`src/rtl/uart_pkg.sv`:
```
// Shared UART constants and receiver state encoding, also used by the tick generator and TX.
package uart_pkg;

    localparam int SYS_CLK    = 100_000_000;
    localparam int BAUD       = 9600;
    localparam int OVERSAMPLE = 16;
    localparam int DATA_BITS  = 8;
    localparam int HALF_BIT   = OVERSAMPLE / 2 - 1;
    // System clocks per oversample tick (100 MHz / 153.6 kHz, truncated).
    localparam int TICK_DIV   = SYS_CLK / (BAUD * OVERSAMPLE);

    typedef enum logic [1:0] {
        IDLE  = 2'd0,
        START = 2'd1,
        DATA  = 2'd2,
        STOP  = 2'd3
    } rx_state_t;

endpackage

```
`src/rtl/sync_2ff.sv`:
```
// Two-flop synchronizer for a single asynchronous bit, with a configurable reset value.
module sync_2ff #(
    parameter logic RESET_VAL = 1'b1
) (
    input  logic clk,
    input  logic reset,
    input  logic d,
    output logic q
);

    logic meta;

    always_ff @(posedge clk) begin
        if (reset) begin
            meta <= RESET_VAL;
            q    <= RESET_VAL;
        end else begin
            meta <= d;
            q    <= meta;
        end
    end

endmodule

```
`src/rtl/uart_rx_16os.sv`:
```
// 8N1 UART receiver on a 16x oversample tick: centre-aligned start check, mid-bit sampling.
module uart_rx_16os #(
    parameter int DATA_BITS  = uart_pkg::DATA_BITS,
    parameter int OVERSAMPLE = uart_pkg::OVERSAMPLE
) (
    input  logic                 clk,
    input  logic                 reset,
    input  logic                 b_tick,
    input  logic                 rx,
    output logic [DATA_BITS-1:0] rx_data,
    output logic                 rx_done,
    output logic                 rx_busy,
    output logic                 frame_err
);
    import uart_pkg::*;

    localparam int TICK_W = $clog2(OVERSAMPLE);
    localparam int BIT_W  = (DATA_BITS > 1) ? $clog2(DATA_BITS) : 1;
    localparam logic [TICK_W-1:0] TICK_HALF = TICK_W'(OVERSAMPLE / 2 - 1);
    localparam logic [TICK_W-1:0] TICK_LAST = TICK_W'(OVERSAMPLE - 1);
    localparam logic [BIT_W-1:0]  BIT_LAST  = BIT_W'(DATA_BITS - 1);

    logic                 rx_s;
    rx_state_t            state, state_nxt;
    logic [TICK_W-1:0]    tick_cnt, tick_nxt;
    logic [BIT_W-1:0]     bit_cnt, bit_nxt;
    logic [DATA_BITS-1:0] shift_reg, shift_nxt;
    logic [DATA_BITS-1:0] data_nxt;
    logic                 done_nxt, ferr_nxt;

    sync_2ff #(.RESET_VAL(1'b1)) u_sync (
        .clk   (clk),
        .reset (reset),
        .d     (rx),
        .q     (rx_s)
    );

    always_ff @(posedge clk) begin
        if (reset) begin
            state     <= IDLE;
            tick_cnt  <= '0;
            bit_cnt   <= '0;
            shift_reg <= '0;
            rx_data   <= '0;
            rx_done   <= 1'b0;
            frame_err <= 1'b0;
        end else begin
            state     <= state_nxt;
            tick_cnt  <= tick_nxt;
            bit_cnt   <= bit_nxt;
            shift_reg <= shift_nxt;
            rx_data   <= data_nxt;
            rx_done   <= done_nxt;
            frame_err <= ferr_nxt;
        end
    end

    always_comb begin
        state_nxt = state;
        tick_nxt  = tick_cnt;
        bit_nxt   = bit_cnt;
        shift_nxt = shift_reg;
        data_nxt  = rx_data;
        ferr_nxt  = frame_err;
        done_nxt  = 1'b0;

        case (state)
            // A tick coinciding with the falling-edge detection is deliberately not counted.
            IDLE: begin
                if (!rx_s) begin
                    state_nxt = START;
                    tick_nxt  = '0;
                end
            end
            START: begin
                if (b_tick) begin
                    if (tick_cnt == TICK_HALF) begin
                        if (!rx_s) begin
                            state_nxt = DATA;
                            tick_nxt  = '0;
                            bit_nxt   = '0;
                        end else begin
                            state_nxt = IDLE;
                        end
                    end else begin
                        tick_nxt = tick_cnt + 1'b1;
                    end
                end
            end
            DATA: begin
                if (b_tick) begin
                    if (tick_cnt == TICK_LAST) begin
                        shift_nxt = {rx_s, shift_reg[DATA_BITS-1:1]};
                        tick_nxt  = '0;
                        if (bit_cnt == BIT_LAST) begin
                            state_nxt = STOP;
                        end else begin
                            bit_nxt = bit_cnt + 1'b1;
                        end
                    end else begin
                        tick_nxt = tick_cnt + 1'b1;
                    end
                end
            end
            STOP: begin
                // Leaving at the stop-bit centre lets a back-to-back start edge be caught.
                if (b_tick) begin
                    if (tick_cnt == TICK_LAST) begin
                        data_nxt  = shift_reg;
                        ferr_nxt  = ~rx_s;
                        done_nxt  = 1'b1;
                        state_nxt = IDLE;
                    end else begin
                        tick_nxt = tick_cnt + 1'b1;
                    end
                end
            end
            default: state_nxt = IDLE;
        endcase
    end

    assign rx_busy = (state != IDLE);

endmodule

```
`config.mk`:
```
export PLATFORM = asap7
export DESIGN_NAME = uart_rx_16os
export DESIGN_NICKNAME = d
export VERILOG_FILES = /design/src/rtl/uart_pkg.sv /design/src/rtl/sync_2ff.sv /design/src/rtl/uart_rx_16os.sv
export SDC_FILE = /design/constraint.sdc
export NUM_CORES = 1
export LEC_CHECK = 0
export BUFFER_PORTS_ARGS = -buffer_cell BUFx2_ASAP7_75t_R
export CAP_MARGIN = 10
export CELL_PAD_IN_SITES_DETAIL_PLACEMENT = 1
export CELL_PAD_IN_SITES_GLOBAL_PLACEMENT = 1
export CORE_ASPECT_RATIO = 1.5
export CORE_MARGIN = 1
export CORE_UTILIZATION = 40
export CORNER = WC
export CTS_CLUSTER_DIAMETER = 40
export DETAILED_ROUTE_END_ITERATION = 6
export PLACE_DENSITY_LB_ADDON = 0.1
export SLEW_MARGIN = 30
export SYNTH_ARGS = -nofsm -noshare
export SYNTH_HDL_FRONTEND = slang
export SYNTH_HIERARCHICAL = 1
export SYNTH_MINIMUM_KEEP_SIZE = 0
export SYNTH_SLANG_ARGS = --single-unit
```
`constraint.sdc`:
```
# times in ps, capacitances in fF
create_clock -name clk -period 480 [get_ports clk]
set_clock_uncertainty 20 [all_clocks]
set_input_delay 72 -clock clk [delete_from_list [all_inputs] [get_ports clk]]
set_output_delay 72 -clock clk [all_outputs]
set_load 10 [all_outputs]
```
==> results of run 1 <==
final cells by class:
class	count	area, um^2	area share [%]
Multi-Input combinational cell	92	9.59	40.4
Sequential cell	29	8.46	35.6
Tap cell	66	1.92	8.11
Timing Repair Buffer	23	1.68	7.06
Inverter	29	1.28	5.41
Clock buffer	8	0.802	3.38
worst max-delay path: stages, from the launching register on:
cell	delay [ps]
DFFHQNx1	127
BUFx2	59
NAND2x1	31
BUFx2	69
layer usage:
layer / global-route usage [%] / vias to the layer above
M1: - / 575
M2: 10.6 / 735
M3: 12.5 / 42
M4: 1.73 / 11
M5: 2.33 / 0
M6: 0 / 0
M7: 0 / -
path summary, 6_finish.rpt:
kind / cells past startpoint / to / start / slack (ps)
setup / recovery: 3 / rx_busy / state[1] / 26
hold / removal: 2 / u_sync/meta / rx / 14
setup reg to reg: 5 / shift_reg[2] / tick_cnt[3] / 32
hold reg to reg: 1 / u_sync/q / u_sync/meta / 55
where the power goes:
group,internal [W],switching (W)
sequential,0.0000564,0.000000438
clock,0.0000210,0.0000192
combinational,0.00000215,0.00000339
total,0.0000795,0.0000231
cells in the mapped netlist:
cell and instances:
OR2x6 1, INVx1 28, OR5x1 2, OAI21x1 3
INVx2 1, AOI21x1 4, NOR3x1 2, XNOR2x2 1
AO22x1 3, BUFx12f 1, OA21x2 4, OR4x1 5
NAND2x1 20, BUFx6f 12, AND4x1 1, BUFx2 14
OR2x2 2, OR3x1 4, NOR2x1 7, AND3x1 2
OA211x2 21, AO21x1 7, AND2x2 1, NAND2x2 1
AND5x1 1, DFFHQNx1 29
logic make-up after synthesis:
kind of cell | Yosys count | synth area share [%]
and+or+nand+nor | 49 | 21.3
buffers and inverters | 56 | 19.3
AOI/OAI and AO/OA | 42 | 20.9
xor gates and xnor gates | 1 | 0.717
DFF | 29 | 37.8
stage by stage:
| step | hold WS (ps) | util [%] |
|---|---|---|
| finish | 13.9 | 44.0 |
| global route | 4.98 | 44.0 |
| CTS | 11.4 | 44.0 |
| detailed placement | 55.7 | 42.6 |
| global placement | 54.3 | 42.6 |
| floorplan | 52.0 | - |
==> flow_summary.json, run 1 <==
{
  "placed_cell_area_um2": 22.9,
  "cts-root-buf": "BUFx2",
  "avgSynthCellArea_um2": 0.126,
  "timing.final.hold_violations": 0,
  "finalSetupViolations": 0,
  "synth_largest_area_cell": "DFFHQNx1",
  "yosys_warnings": 33,
  "powerDensity_mw_per_mm2": 4330,
  "ys_types": 26,
  "wl_m3_um": 202,
  "drive_gt1_share_pct": 34.8,
  "nets": 184,
  "antenna_left": 0,
  "clk_path_buf_depth": 2,
  "grt_pass1_wl_um": 632,
  "fin_crit_ps": 454,
  "rsz0062_at_grt": "no",
  "io_buffers": 14,
  "rows": 33,
  "fmax_ghz": 2.20,
  "power_w": 0.000103,
  "fill_cells": 367,
  "first_pass_iters": 3,
  "final_cell_mix": "DFFHQNx1 (29), INVx1 (28), BUFx2 (28), OA211x2 (21), NAND2x1 (20)",
  "peakVddDrop_v": 0.000745,
  "finalSetupTns_ps": 0,
  "cp-start-kind": "flop",
  "critPathRequiredTime_ps": 388,
  "wire_per_inst_um": 1.49,
  "wl_m4_um": 17,
  "final_cells": 247,
  "gp_congestion": 0.483,
  "crit_type": "flop to primary output",
  "cts.sink_count": 29,
  "cts_buffers": 5,
  "drv_cap": 0,
  "grt_remaining_overflow": 0,
  "p_leak_nw": 310,
  "syn_area_um2": 22.4,
  "cts_tree": "done",
  "arrival_ps": 362,
  "setup.worst_path.end_class": "primary output",
  "crit_fanout": 10,
  "vias": 1363,
  "ys_seq_elements": 29,
  "placedCellCount": 239,
  "core_area_um2": 53.9,
  "dp_hpwl_um": 273,
  "start_util_pct": 41.5,
  "cts_max_level": 2,
  "syn_to_final_growth_pct": 6.13,
  "die_w_um": 8.11,
  "clk_pin_slew_ps": 43,
  "grtUsageTotal_pct": 5.60,
  "slew_violations": 0,
  "post_cts.repair.setup_buffers": 0,
  "final_common_cell": "DFFHQNx1",
  "diodes": 0,
  "min_path_type": "input port to flop",
  "design_area_um2": 23.7,
  "clk_latency_ps": 74,
  "io_pins": 15,
  "worst_slack_ps": 26.1,
  "tightest_slew_ps": 133,
  "avgViaCountPerCell": 5.52,
  "pre_cts_slack_ps": 35.8,
  "wirelength_m2_um": 136,
  "cts_hold_buf": 0,
  "ys_seq_area_share_pct": 37.8,
  "grt_max_degree": 20,
  "post-synth-top-area-fraction_pct": 37.8,
  "synth_nets": 181,
  "status": "finished clean",
  "grt_pass1_vias": 1377,
  "netlist_top_cells_area": "DFFHQNx1 (38%), OA211x2 (11%), BUFx6f (7.8%)",
  "wl_um": 367,
  "dr.max_layer_used": "M5",
  "synthCells": 177,
  "max_slew_margin_pct": 58.3,
  "drt_iter0_drc": 12,
  "die_h_um": 11.2,
  "dieArea_um2": 90.4,
  "post_cts_resized": 0,
  "fin_crit_sh_pct": 94.6,
  "route.detailed.drc": 0
}
(Power assumes the default switching activity.)
==> run 2: changes to the inputs <==
==> constraint.sdc (replaced) <==
# times in ps, capacitances in fF
create_clock -name clk -period 430 [get_ports clk]
set_clock_uncertainty 20 [all_clocks]
set_input_delay 64.5 -clock clk [delete_from_list [all_inputs] [get_ports clk]]
set_output_delay 64.5 -clock clk [all_outputs]
set_load 10 [all_outputs]
==> flow_summary.json, run 2 (same netlist as run 1, synthesis figures left out) <==
{
  "dieArea_um2": 90.4,
  "grt_pass1_wl_um": 620,
  "power_w": 0.000115,
  "rsz0062_at_grt": "no",
  "p_leak_nw": 317,
  "gp_congestion": 0.485,
  "clk_latency_ps": 74,
  "critPathLaunch": "state[0]",
  "max_slew_margin_pct": 71.4,
  "reg2reg_depth": 6,
  "core_area_um2": 53.9,
  "io_buffers": 14,
  "drt_iter0_drc": 19,
  "wirelength_m2_um": 133,
  "drv_cap": 0,
  "cp-start-kind": "flop",
  "post_cts_resized": 0,
  "clk_pin_slew_ps": 43,
  "diodes": 0,
  "design_area_um2": 24.1,
  "fmax_ghz": 2.46,
  "rows": 33,
  "internal_power_w": 0.0000889,
  "die_w_um": 8.11,
  "vias": 1384,
  "wl_um": 360,
  "grt-busiest-layer": "M3",
  "crit_fanout": 6,
  "placedCellCount": 241,
  "avgViaCountPerCell": 5.49,
  "critPathRequiredTime_ps": 346,
  "status": "finished clean",
  "final_cell_mix": "BUFx2 (31), DFFHQNx1 (29), INVx1 (28), OA211x2 (21), NAND2x1 (20)",
  "wl_m3_um": 196,
  "grt_util_m4_pct": 1.87,
  "r2r-start": "state[1]",
  "drive_gt1_share_pct": 36.6,
  "cts_max_level": 2,
  "cts_tree": "done",
  "finalSetupViolations": 0,
  "final_common_cell": "BUFx2",
  "placed_cell_area_um2": 23.1,
  "fill_cells": 364,
  "die_h_um": 11.2,
  "crit_type": "flop to primary output",
  "hold_depth": 4,
  "route.detailed.drc": 0,
  "tightest_slew_ps": 91.6,
  "grt_use_m2_pct": 10.5,
  "clock_power_share_pct": 39.1,
  "timing.final.hold_violations": 0,
  "first_pass_iters": 2,
  "fin_crit_sh_pct": 94.5,
  "r2r_slack_ps": 35,
  "antenna_left": 0,
  "p_comb_share_pct": 5.9,
  "whs_endpoint": "u_sync/q",
  "r2r_end": "rx_data[7]",
  "holdCritStartpoint": "reset",
  "dp_hpwl_um": 274,
  "io_pins": 15,
  "grt_remaining_overflow": 0,
  "clk_path_buf_depth": 2,
  "cts.sink_count": 29,
  "min_path_type": "input port to flop",
  "wl_m4_um": 17,
  "seq_power_share_pct": 54.9,
  "cts_buffers": 5,
  "final_cells": 252,
  "syn_to_final_growth_pct": 7.89,
  "switching_share_pct": 22.6,
  "slew_violations": 0,
  "powerDensity_mw_per_mm2": 4770,
  "setup.worst_path.end_class": "primary output",
  "start_util_pct": 41.5,
  "grt_pass1_vias": 1375,
  "wire_per_inst_um": 1.43,
  "fin_crit_ps": 406,
  "grt_use_m3_pct": 11.9,
  "cts-root-buf": "BUFx2",
  "arrival_ps": 322,
  "grt_max_degree": 20,
  "p_sw_w": 0.0000260,
  "peakVddDrop_v": 0.00129,
  "nets": 189,
  "holdWs_ps": 28.7,
  "grtUsageTotal_pct": 5.47
}
-- run 2: changes by cell type in the layout (fill, tap and decap cells not counted) --
cell   previous run  this run
BUFx2            28        31
BUFx3             0         2
-- run 2: layout make-up --
| class | count | area (um^2) | share of cell area (%) |
|---|---|---|---|
| Multi-Input combinational cell | 92 | 9.59 | 39.8 |
| Sequential cell | 29 | 8.46 | 35.0 |
| Timing Repair Buffer | 28 | 2.07 | 8.58 |
| Tap cell | 66 | 1.92 | 7.98 |
| Inverter | 29 | 1.28 | 5.32 |
| Clock buffer | 8 | 0.802 | 3.32 |
-- run 2: worst max path at each step --
stage	endpoint	slack (ps)	cells past startpoint
6_report	rx_busy	24	3
5_1_grt	rx_busy	8	3
4_1_cts	rx_busy	21	3
3_5_place_dp	shift_reg[0]	44	5
3_3_place_gp	bit_cnt[0]	48	5
2_1_floorplan	shift_reg[5]	-1	7
-- run 2: per-layer routing --
layer  part of all wire [%]  vias up
M3                       54       42
M6                        0        0
M7                        0        -
M5                      3.3        0
M2                       37      746
M1                        -      585
M4                      4.7       11
-- run 2: metrics by stage --
stage | util, % | TNS (ps) | setup slack (ps)
3_5_place_dp | 42.9 | 0 | 44.4
5_1_grt | 44.8 | 0 | 8.02
6_report | 44.8 | 0 | 23.6
3_3_place_gp | 42.9 | 0 | 48.0
4_1_cts | 44.5 | 0 | 20.7
2_1_floorplan | - | -8.44 | -1.06
-- run 2: power by group through the flow --
| stage | combinational, W | clock, W | sequential [W] |
|---|---|---|---|
| after floorplan | 0.00000562 | 0 | 0.0000659 |
| after CTS | 0.00000664 | 0.0000460 | 0.0000633 |
| after global routing | 0.00000721 | 0.0000485 | 0.0000633 |
| after detailed placement | 0.00000662 | 0 | 0.0000660 |
| final | 0.00000682 | 0.0000451 | 0.0000633 |
| after global placement | 0.00000658 | 0 | 0.0000660 |
-- run 2: worst max-delay path, cell delays in order, from the launching register on --
cell and delay, ps:
DFFHQNx1 99, BUFx2 51, NAND2x1 30, BUFx2 66
-- run 2: what timing repair did --
item / CTS / global route
endpoints found under the setup margin: 1 / 0
setup buffers: 1 / 0
hold endpoints to repair: 0 / 2
hold buffers: 0 / 2
==> run 3: changes to the inputs <==
--- a/config.mk
+++ b/config.mk
@@ -5,7 +5,7 @@
 export SDC_FILE = /design/constraint.sdc
 export NUM_CORES = 1
 export LEC_CHECK = 0
-export BUFFER_PORTS_ARGS = -buffer_cell BUFx2_ASAP7_75t_R
+export BUFFER_PORTS_ARGS = -buffer_cell BUFx4_ASAP7_75t_R
 export CAP_MARGIN = 10
 export CELL_PAD_IN_SITES_DETAIL_PLACEMENT = 1
 export CELL_PAD_IN_SITES_GLOBAL_PLACEMENT = 1
==> flow_summary.json, run 3 (same netlist as run 1, synthesis figures left out) <==
{
  "fin_crit_sh_pct": 92.8,
  "cts_buffers": 5,
  "setup.worst_path.end_class": "primary output",
  "grtUsageTotal_pct": 5.37,
  "start_util_pct": 41.5,
  "r2r_end": "shift_reg[0]",
  "finalSetupViolations": 0,
  "powerDensity_mw_per_mm2": 4830,
  "tightest_slew_ps": 94.1,
  "placedCellCount": 240,
  "die_h_um": 11.2,
  "crit_fanout": 6,
  "fmax_ghz": 2.51,
  "drv_cap": 0,
  "grt_max_degree": 20,
  "hold_depth": 2,
  "syn_to_final_growth_pct": 8.99,
  "final_cells": 249,
  "clk_latency_ps": 74,
  "crit_chain": "BUFx2 -> NAND2x1 -> BUFx4",
  "internal_power_w": 0.0000917,
  "status": "finished clean",
  "clock_power_share_pct": 40.5,
  "wl_um": 353,
  "cts_max_level": 2,
  "switching_share_pct": 21.8,
  "crit_type": "flop to primary output",
  "fin_crit_ps": 399,
  "worst_slack_ps": 31.2,
  "io_buffers": 14,
  "r2r_slack_ps": 40,
  "drt_iter0_drc": 22,
  "avgViaCountPerCell": 5.44,
  "max_slew_margin_pct": 70.6,
  "slew_violations": 0,
  "fill_cells": 356,
  "reg2reg_depth": 5,
  "grt_pass1_vias": 1424,
  "final_cell_mix": "DFFHQNx1 (29), INVx1 (28), OA211x2 (21), NAND2x1 (20)",
  "final_common_cell": "DFFHQNx1",
  "p_leak_nw": 340,
  "cts-root-buf": "BUFx2",
  "regArea_um2": 8.46,
  "vias": 1355,
  "grt_pass1_wl_um": 615,
  "finalSetupTns_ps": 0,
  "route.detailed.drc": 0,
  "clk_pin_slew_ps": 42,
  "pre_cts_slack_ps": 40.2,
  "post_cts_resized": 0,
  "whs_endpoint": "state[1]",
  "core_area_um2": 53.9,
  "peakVddDrop_v": 0.00104,
  "holdCritStartpoint": "reset",
  "die_w_um": 8.11,
  "multi_input_area_um2": 9.59,
  "timing.final.hold_violations": 0,
  "drive_gt1_share_pct": 35.5,
  "antenna_left": 0,
  "p_comb_share_pct": 5.7,
  "critical_path.slowest_cell": "DFFHQNx1",
  "rsz0062_at_grt": "no",
  "wire_per_inst_um": 1.42,
  "clk_path_buf_depth": 2,
  "power_w": 0.000118,
  "r2r-start": "tick_cnt[2]",
  "min_path_type": "input port to flop",
  "dieArea_um2": 90.4,
  "rows": 33,
  "dp_hpwl_um": 265,
  "cts_tree": "done",
  "nets": 186,
  "arrival_ps": 314,
  "grt_remaining_overflow": 0,
  "cts.sink_count": 29,
  "max_stage_delay_ps": 97,
  "first_pass_iters": 3,
  "cp-start-kind": "flop",
  "gp_congestion": 0.490,
  "io_pins": 15,
  "seq_power_share_pct": 53.7,
  "diodes": 0,
  "critPathRequiredTime_ps": 346,
  "p_sw_w": 0.0000257
}
[run 3: worst max-delay path: cells and delay by family (launching register included)]
kind / cells / cell delay [ps]
flip-flops: 1 / 97
buffers and inverters: 2 / 112
AND/OR/NAND/NOR: 1 / 31
[run 3: per-layer routing]
metal | up-vias | GRT usage (%) | wire, um
M1 | 579 | - | -
M5 | 0 | 2.05 | 9
M6 | 0 | 0 | 0
M7 | - | 0 | 0
M4 | 11 | 1.78 | 12
M2 | 739 | 9.60 | 136
M3 | 26 | 12.5 | 194
[run 3: cell type report]
class / count / share of cell area, %
multi-input combinational: 92 / 39.4
sequential: 29 / 34.7
timing repair buffer: 25 / 9.33
tap: 66 / 7.89
inverter: 29 / 5.26
clock buffer: 8 / 3.47
[run 3: how the worst max path moves through the flow]
stage,from,to,slack [ps],cells after the start
after global placement,tick_cnt[3],shift_reg[1],44,5
final,state[0],rx_busy,31,3
after floorplan,tick_cnt[0],shift_reg[5],-1,7
after detailed placement,tick_cnt[3],shift_reg[0],40,5
after CTS,state[0],rx_busy,31,3
after global routing,state[0],rx_busy,20,3
[run 3: repair_timing]
action                                  in CTS  in global routing
endpoints found under the setup margin       1                  0
hold buffers                                 0                  0
setup buffers                                1                  0
[run 3: power by group through the flow]
stage               Sequential, W  Clock [W]  Combinational, W
finish                  0.0000633  0.0000477        0.00000673
CTS                     0.0000633  0.0000486        0.00000680
global route            0.0000633  0.0000509        0.00000710
global placement        0.0000660          0        0.00000667
floorplan               0.0000659          0        0.00000562
detailed placement      0.0000660          0        0.00000675
[run 3: through the flow]
step | utilization (%) | instance area [um^2] | hold WS [ps]
2_1_floorplan | - | 22.4 | 44.5
3_3_place_gp | 43.5 | 23.4 | 53.9
3_5_place_dp | 43.5 | 23.4 | 55.6
4_1_cts | 45.2 | 24.4 | 4.37
5_1_grt | 45.2 | 24.4 | 1.96
6_report | 45.2 | 24.4 | 5.25
